**config.mk**
```make
export PLATFORM = asap7
export DESIGN_NAME = masked_sbox_scheduler
export DESIGN_NICKNAME = d
export VERILOG_FILES = /design/src/rtl/masked_sbox_scheduler.sv
export SDC_FILE = /design/constraint.sdc
export NUM_CORES = 1
export LEC_CHECK = 0
export BUFFER_PORTS_ARGS = -buffer_cell BUFx2_ASAP7_75t_R
export CAP_MARGIN = 10
export CORE_AREA = 1.5 1.5 7.6 7.8
export CORNER = BC
export CTS_CLUSTER_SIZE = 8
export DETAILED_ROUTE_END_ITERATION = 8
export DIE_AREA = 0 0 9.1 9.3
export PLACE_DENSITY_LB_ADDON = 0.05
export SYNTH_ARGS = -nofsm -noshare
export SYNTH_HDL_FRONTEND = slang
export SYNTH_SLANG_ARGS = --single-unit
```
**constraint.sdc**
```tcl
# times in ps, capacitances in fF
create_clock -name in_clock -period 174 [get_ports in_clock]
set_input_delay 26.1 -clock in_clock [delete_from_list [all_inputs] [get_ports in_clock]]
set_output_delay 26.1 -clock in_clock [all_outputs]
set_load 5 [all_outputs]
```
**src/rtl/masked_sbox_scheduler.sv**
```systemverilog
// masked_sbox_scheduler: issues at most one shared byte per cycle from
// NUM_REQ requesters into a LATENCY-deep masked GF(2^8) inverter, tracks
// the in-flight tokens and routes each result back to its requester.
// It also asks the PRNG to advance only while masked data is in flight.
// Build option: define MASKED_SBOX_SCHED_RR_EN for round-robin arbitration;
// left undefined, the lowest requester index wins.
// Ports:
//   in_clock, in_reset   clock, asynchronous active-high reset
//   in_req_valid/data    per-requester request and shared input byte
//   out_req_ready        one-hot grant (accept = valid & ready)
//   out_inv_a, in_inv_b  inverter input / output shares
//   in_rand_valid        PRNG output fresh this cycle
//   out_rand_req         PRNG advance request
//   out_rsp_valid/data   one-hot response strobe and response byte
//   in_flush             synchronous abort of all in-flight tokens
//   out_busy             at least one token in flight
//   out_rand_error       sticky randomness-underrun flag
module masked_sbox_scheduler #(
   parameter int NUM_SHARES = 2,
   parameter int LATENCY    = 4,
   parameter int NUM_REQ    = 2
) (
   input  logic                            in_clock,
   input  logic                            in_reset,
   input  logic [NUM_REQ-1:0]              in_req_valid,
   input  logic [NUM_REQ*NUM_SHARES*8-1:0] in_req_data,
   output logic [NUM_REQ-1:0]              out_req_ready,
   output logic [NUM_SHARES*8-1:0]         out_inv_a,
   input  logic [NUM_SHARES*8-1:0]         in_inv_b,
   input  logic                            in_rand_valid,
   output logic                            out_rand_req,
   output logic [NUM_REQ-1:0]              out_rsp_valid,
   output logic [NUM_SHARES*8-1:0]         out_rsp_data,
   input  logic                            in_flush,
   output logic                            out_busy,
   output logic                            out_rand_error
);

   localparam int SW  = NUM_SHARES * 8;
   localparam int IDW = (NUM_REQ > 1) ? $clog2(NUM_REQ) : 1;
   localparam int CW  = $clog2(LATENCY + 1);
   localparam int NP  = 1 << IDW;

   logic [LATENCY-1:0] tok_v;
   logic [IDW-1:0]     tok_id [LATENCY];
   logic [CW-1:0]      count;
   logic [NP-1:0]      req_pad;
   logic [IDW-1:0]     win;
   logic [IDW-1:0]     cand;
   logic               found;
   logic               issue;
   logic               retire;

   // Padding lets the candidate index address the vector at its own width.
   assign req_pad = NP'(in_req_valid);

`ifdef MASKED_SBOX_SCHED_RR_EN
   logic [IDW-1:0] ptr;

   // Search starts at the pointer and wraps around.
   always_comb begin
      found = 1'b0;
      win   = '0;
      cand  = '0;
      for (int i = 0; i < NUM_REQ; i++) begin
         cand = IDW'((int'(ptr) + i) % NUM_REQ);
         if (!found && req_pad[cand]) begin
            found = 1'b1;
            win   = cand;
         end
      end
   end

   always_ff @(posedge in_clock or posedge in_reset) begin
      if (in_reset) begin
         ptr <= '0;
      end else if (issue) begin
         ptr <= (int'(win) == NUM_REQ - 1) ? '0 : win + 1'b1;
      end
   end
`else
   always_comb begin
      found = 1'b0;
      win   = '0;
      cand  = '0;
      for (int i = 0; i < NUM_REQ; i++) begin
         cand = IDW'(i);
         if (!found && req_pad[cand]) begin
            found = 1'b1;
            win   = cand;
         end
      end
   end
`endif

   // Reset gating keeps every output at zero while reset is held.
   assign issue = found & in_rand_valid & ~in_flush & ~in_reset;

   assign out_req_ready = issue ? (NUM_REQ'(1) << win) : '0;

   // Idle cycles drive zero shares so no stale masked value is replayed.
   assign out_inv_a = issue ? in_req_data[int'(win)*SW +: SW] : '0;

   // A flush in the retire cycle drops that response.
   assign retire = tok_v[LATENCY-1] & ~in_flush;

   assign out_rsp_valid = retire ? (NUM_REQ'(1) << tok_id[LATENCY-1]) : '0;
   assign out_rsp_data  = retire ? in_inv_b : '0;

   assign out_busy     = (count != '0);
   assign out_rand_req = issue | out_busy;

   always_ff @(posedge in_clock or posedge in_reset) begin
      if (in_reset) begin
         tok_v <= '0;
         count <= '0;
      end else if (in_flush) begin
         tok_v <= '0;
         count <= '0;
      end else begin
         tok_v <= {tok_v[LATENCY-2:0], issue};
         if (issue && !tok_v[LATENCY-1] && count != CW'(LATENCY)) begin
            count <= count + 1'b1;
         end else if (!issue && tok_v[LATENCY-1] && count != '0) begin
            count <= count - 1'b1;
         end
      end
   end

   always_ff @(posedge in_clock or posedge in_reset) begin
      if (in_reset) begin
         for (int i = 0; i < LATENCY; i++) begin
            tok_id[i] <= '0;
         end
      end else begin
         tok_id[0] <= issue ? win : '0;
         for (int i = 1; i < LATENCY; i++) begin
            tok_id[i] <= tok_id[i-1];
         end
      end
   end

   always_ff @(posedge in_clock or posedge in_reset) begin
      if (in_reset) begin
         out_rand_error <= 1'b0;
      end else if (out_busy && !in_rand_valid) begin
         out_rand_error <= 1'b1;
      end
   end

endmodule

```
# Word-level counts from Yosys, hierarchy flattened
# Cells that the tools add are included.
# word_totals
out_inout_bits,39
word_cells,44
input_bits,54
reg_bits,12
# classes
n_eq_ne,1
n_shift,3
bitwise,7
reduce_logical,12
add_sub_neg,2
n_mux,12
# ops
cell,count
2-to-1 mux 16 bit,2
indexed part select 32 x 6 -> 16 bit,1
2-to-1 mux 3 bit,3
logical AND 1 bit,6
nonzero test 3 bit,2
bitwise AND 1 bit,4
zero test 1 bit,4
2-to-1 mux 1 bit,4
2-to-1 mux 2 bit,2
2-to-1 mux 4 bit,1
"left shift 1 x 1 -> 2 bit, first input constant",2
"adder 3 x 1 -> 3 bit, second input constant",1
"inequality test 3 bit, second input constant",1
"subtractor 3 x 1 -> 3 bit, second input constant",1
NOT 1 bit,2
OR 1 bit,1

# Logic depth before layout (Yosys ltp)
# Gate-level depths: netlist (run 1).
# logic_depth
ltp_word,13
ltp_mapped,8
mapped_depth_nobuf,6

# Worst setup path before layout (run 1)
# Ideal clock, no wire load.
# synth_path
path_kind,input to output
start,input port in_flush
end,output port out_inv_a[10]
path_buffers,3
slack_ps,0.0
cell_stages,6
required_ps,147.9
arrival_ps,147.9
path_cell_list,BUFx2 > OR4x2 > INVx3 > BUFx6f > BUFx3 > AND2x2
# synth_via
elab_chain_cells,4
# synth_rtl
item,line_no,text
"start, declared",34,"input logic in_flush,"
NOT 1 bit,97,assign issue = found & in_rand_valid & ~in_flush & ~in_reset;
bitwise AND 1 bit (2 in a row),97,
2-to-1 mux 16 bit,102,assign out_inv_a = issue ? in_req_data[int'(win)*SW +: SW] : '0;
"end, declared",28,"output logic [NUM_SHARES*8-1:0] out_inv_a,"
# Every way passes these cells.

# Worst setup path after layout (run 1)
# layout_path
start,register tok_v[3]
end,output port out_rsp_data[5]
# layout_via
elab_chain_cells,2
# layout_rtl
item,line_no,text
"start, declared",44,logic [LATENCY-1:0] tok_v;
"start signal, assigned",121,"tok_v <= {tok_v[LATENCY-2:0], issue};"
bitwise AND 1 bit,105,assign retire = tok_v[LATENCY-1] & ~in_flush;
2-to-1 mux 16 bit,108,assign out_rsp_data = retire ? in_inv_b : '0;
"end, declared",33,"output logic [NUM_SHARES*8-1:0] out_rsp_data,"
# Every way passes these cells.

==> impl_metrics.prom, run 1 <==
# TYPE chip_impl_metric gauge
chip_impl_info{name="outcome",value="finished, violations left"} 1
chip_impl_info{name="failed_checks",value="setup timing"} 1
chip_impl_metric{name="routabilityCongestion",unit=""} 0.519
chip_impl_metric{name="grt_pass1_vias",unit=""} 1619
chip_impl_metric{name="cts_buffers",unit=""} 3
chip_impl_metric{name="fmaxAchievable",unit="MHz"} 5710
chip_impl_metric{name="design.core.area",unit="um^2"} 35.9
chip_impl_metric{name="design.portCount",unit=""} 93
chip_impl_metric{name="tightest_slew",unit="ps"} 41.8
chip_impl_metric{name="wl_m4",unit="um"} 70
chip_impl_metric{name="detailedPlacementHpwl",unit="um"} 417
chip_impl_metric{name="post_synth_instance_area",unit="um^2"} 14.7
chip_impl_metric{name="synthesis.area_per_instance",unit="um^2"} 0.113
chip_impl_metric{name="routed-via-count",unit=""} 1574
chip_impl_metric{name="fin_cells",unit=""} 290
chip_impl_metric{name="placement_rows",unit=""} 22
chip_impl_metric{name="post_drt_wl_per_cell",unit="um"} 1.67
chip_impl_info{name="tritoncts",value="built"} 1
chip_impl_metric{name="drt_first_pass_iters",unit=""} 2
chip_impl_metric{name="floorplan.initialDensity",unit="%"} 41.0
chip_impl_metric{name="route.final.wire_length",unit="um"} 484
chip_impl_info{name="synth_largest_area_cell",value="DFFASRHQNx1"} 1
chip_impl_metric{name="seqCellArea",unit="um^2"} 4.55
chip_impl_metric{name="remaining_drc_errors",unit=""} 0
chip_impl_metric{name="routed_via_density",unit=""} 5.43
chip_impl_metric{name="dr_wl_m3",unit="um"} 225
chip_impl_metric{name="finish.utilization",unit="%"} 71.2
chip_impl_metric{name="crit_path_max_fanout",unit=""} 17
chip_impl_metric{name="final_nets",unit=""} 301
chip_impl_metric{name="final.setup.worst_slack",unit="ps"} -1.10
chip_impl_metric{name="yosysSeqAreaShare",unit="%"} 30.9
chip_impl_metric{name="clock_tree.htree_level_count",unit=""} 1
chip_impl_metric{name="total_leakage_power",unit="nW"} 16.9
chip_impl_metric{name="postSynthCellCount",unit=""} 130
chip_impl_metric{name="synth_seq_cells",unit=""} 12
chip_impl_metric{name="crit_arrival",unit="ps"} 149
chip_impl_metric{name="die_area",unit="um^2"} 84.6
chip_impl_metric{name="io_buffer_count",unit=""} 92
chip_impl_metric{name="finalPower",unit="mW"} 0.257
chip_impl_metric{name="n_antenna_cell",unit=""} 0
chip_impl_metric{name="final_max_slew_viol_count",unit=""} 0
chip_impl_metric{name="global_route_wire_length_before_repair",unit="um"} 726
chip_impl_metric{name="place_inst",unit=""} 283
chip_impl_metric{name="finalHoldViolCount",unit=""} 0
chip_impl_metric{name="clock_pin_slew_of_the_registers_on_the_worst_case_setup_and_hold_paths",unit="ps"} 16
chip_impl_metric{name="drt_iter0_drc",unit=""} 7
chip_impl_metric{name="max-vdd-ir-drop",unit="uV"} 3030
chip_impl_info{name="worstSetupEndpointType",value="output pin"} 1
chip_impl_metric{name="dpl_worst_slack",unit="ps"} 3.10
chip_impl_metric{name="power_density",unit="nW/um^2"} 10000
chip_impl_metric{name="setup_viol",unit=""} 1
chip_impl_metric{name="cts_max_path_buffers",unit=""} 2
chip_impl_metric{name="final.period_utilization",unit="%"} 101
chip_impl_metric{name="yosys_warnings",unit=""} 1
chip_impl_metric{name="timing.max_cap.violations",unit=""} 0
chip_impl_metric{name="filler_cell_count",unit=""} 221
chip_impl_metric{name="maximum_number_of_pins_on_one_net_before_global_route_repair",unit=""} 18
chip_impl_metric{name="fp.dieH",unit="um"} 9.30
chip_impl_metric{name="multiInputGateArea",unit="um^2"} 8.75
chip_impl_metric{name="detail_route.wirelength.m2",unit="um"} 137
chip_impl_metric{name="clk_skew",unit="ps"} 1.64
chip_impl_metric{name="critical_path_required",unit="ps"} 148
chip_impl_metric{name="area_delta_synth_final",unit="%"} 73.5
chip_impl_metric{name="die_w",unit="um"} 9.10
chip_impl_metric{name="synthDominantCellAreaShare",unit="%"} 30.9
chip_impl_metric{name="all_layer_global_routing_usage",unit="%"} 6.73
chip_impl_info{name="hold_class",value="in -> async"} 1
chip_impl_metric{name="post_route_cells_drive_above_1_share",unit="%"} 63.4
chip_impl_metric{name="min_period",unit="ps"} 175
chip_impl_metric{name="number_of_distinct_library_cell_variants_in_the_gate_level_netlist_after_synthesis",unit=""} 23
chip_impl_info{name="worstSetupStartpointType",value="register"} 1
chip_impl_info{name="clockRootBuffer",value="BUFx2"} 1
chip_impl_metric{name="clkSinkCount",unit=""} 12
chip_impl_info{name="synth_area_leaders",value="DFFASRHQNx1, AND2x2, AND3x1"} 1
chip_impl_metric{name="ant_nets",unit=""} 0
chip_impl_metric{name="ctsHoldBuffers",unit=""} 0
chip_impl_info{name="rsz0062_at_grt",value="yes"} 1
chip_impl_metric{name="clock_latency",unit="ps"} 30
chip_impl_metric{name="max_slew_margin",unit="%"} 86.9
chip_impl_info{name="worst-setup-path-type",value="reg -> out"} 1
chip_impl_metric{name="grt_ovf",unit=""} 0
## logic make-up after synthesis
| family | after synthesis | synth area share [%] |
|---|---|---|
| compound gates | 24 | 15.4 |
| xor+xnor | 2 | 2.18 |
| buf+inv | 23 | 9.89 |
| flops | 12 | 30.9 |
| other cells | 1 | 0.297 |
| simple gates | 68 | 41.3 |
## worst max-delay path: stages (launching register included)
cell and delay (ps):
DFFASRHQNx1 49, NOR2x2 25, AND2x2 22, BUFx2 19
## cells in the mapped netlist
master,number
AND2x2,33
OR4x1,1
OA211x2,1
AOI211x1,1
OR3x1,3
NAND2x1,2
AOI21x1,1
DFFASRHQNx1,12
BUFx2,6
INVx3,1
AND5x1,1
OR4x2,1
OA21x2,2
BUFx6f,2
XNOR2x2,2
NOR2x1,6
AND4x1,1
AND3x1,19
BUFx3,1
TIEHIx1,1
AO21x1,19
NOR2x2,1
INVx1,13
## registers in the layout, summed over array words and instances, names as in the netlist
register,flops
count,3
out_rand_error,1
tok_id,4
tok_v,4
## placed cells by master, fill, tap and decap left out
cell	instances
BUFx2	72
OR4x2	1
AOI21x1	1
INVx1	13
DFFASRHQNx1	12
BUFx4f	10
NAND2x1	2
OA211x2	1
AND4x1	1
BUFx8	1
NOR2x2	2
AND5x1	1
AO21x1	19
TIEHIx1	12
AND2x2	33
INVx3	1
BUFx6f	9
XNOR2x2	2
NOR2x1	5
OR3x1	3
AND3x1	19
BUFx3	22
OA21x2	2
AOI211x1	1
OR4x1	1
## final timing paths
kind / start / to / slack (ps) / cells after the start
setup / recovery: tok_v[3] / out_rsp_data[5] / -1 / 3
hold / removal: in_reset / tok_id[3] / 14 / 3
setup reg to reg: tok_v[3] / count[0] / 16 / 5
hold reg to reg: tok_id[1] / tok_id[0] / 30 / 1
max in group asynchronous: in_reset / tok_id[0] / 145 / 3
min in group in_clock: in_rand_valid / tok_id[3] / 14 / 2
## power breakdown
| part | internal, mW | total, mW | switching, mW |
|---|---|---|---|
| clock network | 0.0488 | 0.0823 | 0.0335 |
| registers | 0.0667 | 0.0687 | 0.00207 |
| logic | 0.0558 | 0.106 | 0.0497 |
| total | 0.171 | 0.257 | 0.0853 |
## per-layer routing
metal	track usage (%)	part of all wire, %
M2	11.3	28
M3	12.7	46
M4	4.80	14
M5	4.54	10
M6	0	0
M7	0	0
## area by class of cell
type,count,share of cell area [%]
clock buffer,4,1.54
inverter,14,2.51
multi-input combinational,94,34.2
sequential,12,17.8
tap,44,5.02
tie,12,2.05
timing repair buffer,110,36.9
## what timing repair did
action / CTS / global route
gates cloned: 0 / 0
resized for setup: 1 / 45
pin swaps: 0 / 0
setup endpoints to repair: 17 / 26
endpoints found under the hold margin: 0 / 0
setup buffers: 1 / 2
## per-stage QoR
stage	setup TNS, ps	hold WS (ps)	area [um^2]
final	-1.10	13.9	25.6
after global routing	-54.0	12.4	25.6
after CTS	-9.33	13.4	24.4
after detailed placement	0	31.3	23.9
after global placement	0	31.2	23.9
after floorplan	0	29.2	15.2
(Power assumes the default switching activity.)
==> run 2, diff against run 1 <==
--- a/config.mk
+++ b/config.mk
@@ -7,11 +7,13 @@
 export LEC_CHECK = 0
 export BUFFER_PORTS_ARGS = -buffer_cell BUFx2_ASAP7_75t_R
 export CAP_MARGIN = 10
-export CORE_AREA = 1.5 1.5 7.6 7.8
+export CELL_PAD_IN_SITES_DETAIL_PLACEMENT = 2
+export CELL_PAD_IN_SITES_GLOBAL_PLACEMENT = 2
+export CORE_AREA = 1.5 1.5 10 10.2
 export CORNER = BC
 export CTS_CLUSTER_SIZE = 8
 export DETAILED_ROUTE_END_ITERATION = 8
-export DIE_AREA = 0 0 9.1 9.3
+export DIE_AREA = 0 0 11.5 11.7
 export PLACE_DENSITY_LB_ADDON = 0.05
 export SYNTH_ARGS = -nofsm -noshare
 export SYNTH_HDL_FRONTEND = slang
==> impl_metrics.prom, run 2 (synthesis gave the netlist of run 1 again) <==
# TYPE chip_impl_metric gauge
chip_impl_info{name="worstSetupEndpointType",value="output pin"} 1
chip_impl_info{name="layout_common_cells",value="BUFx2, BUFx3, AND2x2"} 1
chip_impl_metric{name="filler_cell_count",unit=""} 483
chip_impl_metric{name="power_density",unit="nW/um^2"} 9830
chip_impl_metric{name="maximum_number_of_pins_on_one_net_before_global_route_repair",unit=""} 19
chip_impl_metric{name="drt_iter0_drc",unit=""} 27
chip_impl_metric{name="cpPeakStageDelay",unit="ps"} 47
chip_impl_metric{name="clock_latency",unit="ps"} 30
chip_impl_metric{name="fin_cells",unit=""} 314
chip_impl_metric{name="clk_skew",unit="ps"} 1.20
chip_impl_metric{name="design.portCount",unit=""} 93
chip_impl_info{name="hold_class",value="in -> async"} 1
chip_impl_metric{name="all_layer_global_routing_usage",unit="%"} 5.24
chip_impl_metric{name="crit_path_max_fanout",unit=""} 4
chip_impl_info{name="worst-setup-path-type",value="reg -> out"} 1
chip_impl_metric{name="route.final.wire_length",unit="um"} 593
chip_impl_metric{name="max-vdd-ir-drop",unit="uV"} 2630
chip_impl_metric{name="global_route_wire_length_before_repair",unit="um"} 906
chip_impl_metric{name="wl_m4",unit="um"} 74
chip_impl_metric{name="reg_to_reg_setup_timing_slack",unit="ps"} 20
chip_impl_info{name="critical_path.cell_chain",value="BUFx6f -> NOR2x1 -> AND2x2 -> BUFx3"} 1
chip_impl_metric{name="die_w",unit="um"} 11.5
chip_impl_metric{name="place_inst",unit=""} 298
chip_impl_metric{name="max_slew_margin",unit="%"} 88.5
chip_impl_metric{name="min_period",unit="ps"} 172
chip_impl_metric{name="cts_buffers",unit=""} 3
chip_impl_metric{name="die_area",unit="um^2"} 135
chip_impl_metric{name="detailedPlacementHpwl",unit="um"} 501
chip_impl_metric{name="worst-r2r-cell-count",unit=""} 6
chip_impl_metric{name="clkSinkCount",unit=""} 12
chip_impl_metric{name="totalNegativeSetupSlack",unit="ps"} 0
chip_impl_metric{name="timing.max_cap.violations",unit=""} 0
chip_impl_info{name="registers_with_the_most_flip_flops",value="tok_id: 4 flops, tok_v: 4 flops, count: 3 flops"} 1
chip_impl_metric{name="post_drt_wl_per_cell",unit="um"} 1.89
chip_impl_info{name="layout.cells.most_common",value="BUFx2"} 1
chip_impl_metric{name="n_antenna_cell",unit=""} 0
chip_impl_metric{name="placement_rows",unit=""} 31
chip_impl_metric{name="ctsHoldBuffers",unit=""} 0
chip_impl_info{name="worstSetupStartpointType",value="register"} 1
chip_impl_metric{name="routabilityCongestion",unit=""} 0.530
chip_impl_metric{name="seqCellArea",unit="um^2"} 4.55
chip_impl_metric{name="ant_nets",unit=""} 0
chip_impl_metric{name="critical_path_required",unit="ps"} 148
chip_impl_metric{name="final_nets",unit=""} 307
chip_impl_metric{name="finalPower",unit="mW"} 0.263
chip_impl_metric{name="clock_tree.htree_level_count",unit=""} 1
chip_impl_metric{name="routed-via-count",unit=""} 1641
chip_impl_metric{name="setup_viol",unit=""} 0
chip_impl_metric{name="multiInputGateArea",unit="um^2"} 8.98
chip_impl_metric{name="fp.dieH",unit="um"} 11.7
chip_impl_info{name="rsz0062_at_grt",value="yes"} 1
chip_impl_info{name="tritoncts",value="built"} 1
chip_impl_metric{name="finalHoldViolCount",unit=""} 0
chip_impl_info{name="outcome",value="finished, final reports clean"} 1
chip_impl_metric{name="finish.utilization",unit="%"} 37.7
chip_impl_metric{name="remaining_drc_errors",unit=""} 0
chip_impl_metric{name="design.core.area",unit="um^2"} 71.0
chip_impl_metric{name="area_delta_synth_final",unit="%"} 81.4
chip_impl_metric{name="clock_pin_slew_of_the_registers_on_the_worst_case_setup_and_hold_paths",unit="ps"} 17
chip_impl_metric{name="post_route_cells_drive_above_1_share",unit="%"} 63.9
chip_impl_info{name="cp_slowest_cell",value="DFFASRHQNx1"} 1
chip_impl_metric{name="io_buffer_count",unit=""} 92
chip_impl_metric{name="floorplan.initialDensity",unit="%"} 20.8
chip_impl_metric{name="final_max_slew_viol_count",unit=""} 0
chip_impl_metric{name="hold-worst-slack",unit="ps"} 14.9
chip_impl_metric{name="fmaxAchievable",unit="MHz"} 5810
chip_impl_metric{name="final.period_utilization",unit="%"} 99.0
chip_impl_metric{name="total_leakage_power",unit="nW"} 17.7
chip_impl_metric{name="crit_arrival",unit="ps"} 146
chip_impl_metric{name="detail_route.wirelength.m2",unit="um"} 192
chip_impl_info{name="clockRootBuffer",value="BUFx2"} 1
chip_impl_metric{name="dr_wl_m3",unit="um"} 270
chip_impl_metric{name="grt_pass1_vias",unit=""} 1715
chip_impl_metric{name="grt_ovf",unit=""} 0
chip_impl_metric{name="cts_max_path_buffers",unit=""} 2
chip_impl_metric{name="tightest_slew",unit="ps"} 36.8
chip_impl_metric{name="routed_via_density",unit=""} 5.23
chip_impl_metric{name="drt_first_pass_iters",unit=""} 3
-- run 2: cell count changes in the layout (fill, tap and decap cells not counted) --
cell | before | now
BUFx3 | 22 | 40
BUFx4f | 10 | 0
BUFx2 | 72 | 64
BUFx6f | 9 | 13
NOR2x1 | 5 | 6
NOR2x2 | 2 | 3
-- run 2: worst paths after layout --
path,endpoint,start
min in group in_clock,tok_id[3],in_rand_valid
max in group asynchronous,tok_id[2],in_reset
max,out_rsp_data[6],tok_v[3]
max reg2reg,count[1],tok_v[3]
min,count[0],in_reset
min reg2reg,tok_id[0],tok_id[1]
-- run 2: layout make-up --
type / count / share of cell area [%]
clock buffer: 4 / 1.47
inverter: 14 / 2.40
multi-input combinational: 96 / 33.6
sequential: 12 / 17.0
tap: 62 / 6.76
tie: 12 / 1.96
timing repair buffer: 114 / 36.8
-- run 2: routing by layer --
metal	share of wire [%]	global-route usage (%)
M7	0	0
M6	0	0
M5	9.4	2.79
M4	12	3.68
M3	46	10.4
M2	32	9.02
-- run 2: critical path, delay by kind of cell, from the launching register on --
family	cells	cell delay, ps
flip-flops	1	47
AND/OR/NAND/NOR	2	32
buffers and inverters	2	35
-- run 2: through the flow --
step / instance area, um^2 / setup WS (ps)
4_1_cts: 25.4 / 0.454
5_1_grt: 26.7 / -2.50
2_1_floorplan: 15.2 / 0.00774
6_report: 26.7 / 1.76
3_3_place_gp: 24.1 / -3.07
3_5_place_dp: 24.1 / -5.85
-- run 2: where the power goes --
group / internal (mW) / total, mW / leakage (nW) / switching (mW)
logic: 0.0589 / 0.111 / 16.2 / 0.0521
registers: 0.0666 / 0.0685 / 1.24 / 0.00183
clock network: 0.0488 / 0.0833 / 0.283 / 0.0344
-- run 2: what timing repair did --
| action | in CTS | in global routing |
|---|---|---|
| pin swaps | 0 | 8 |
| gates resized for setup | 23 | 28 |
| setup endpoints to repair | 34 | 35 |
| setup buffers | 3 | 7 |
| cloned | 1 | 1 |
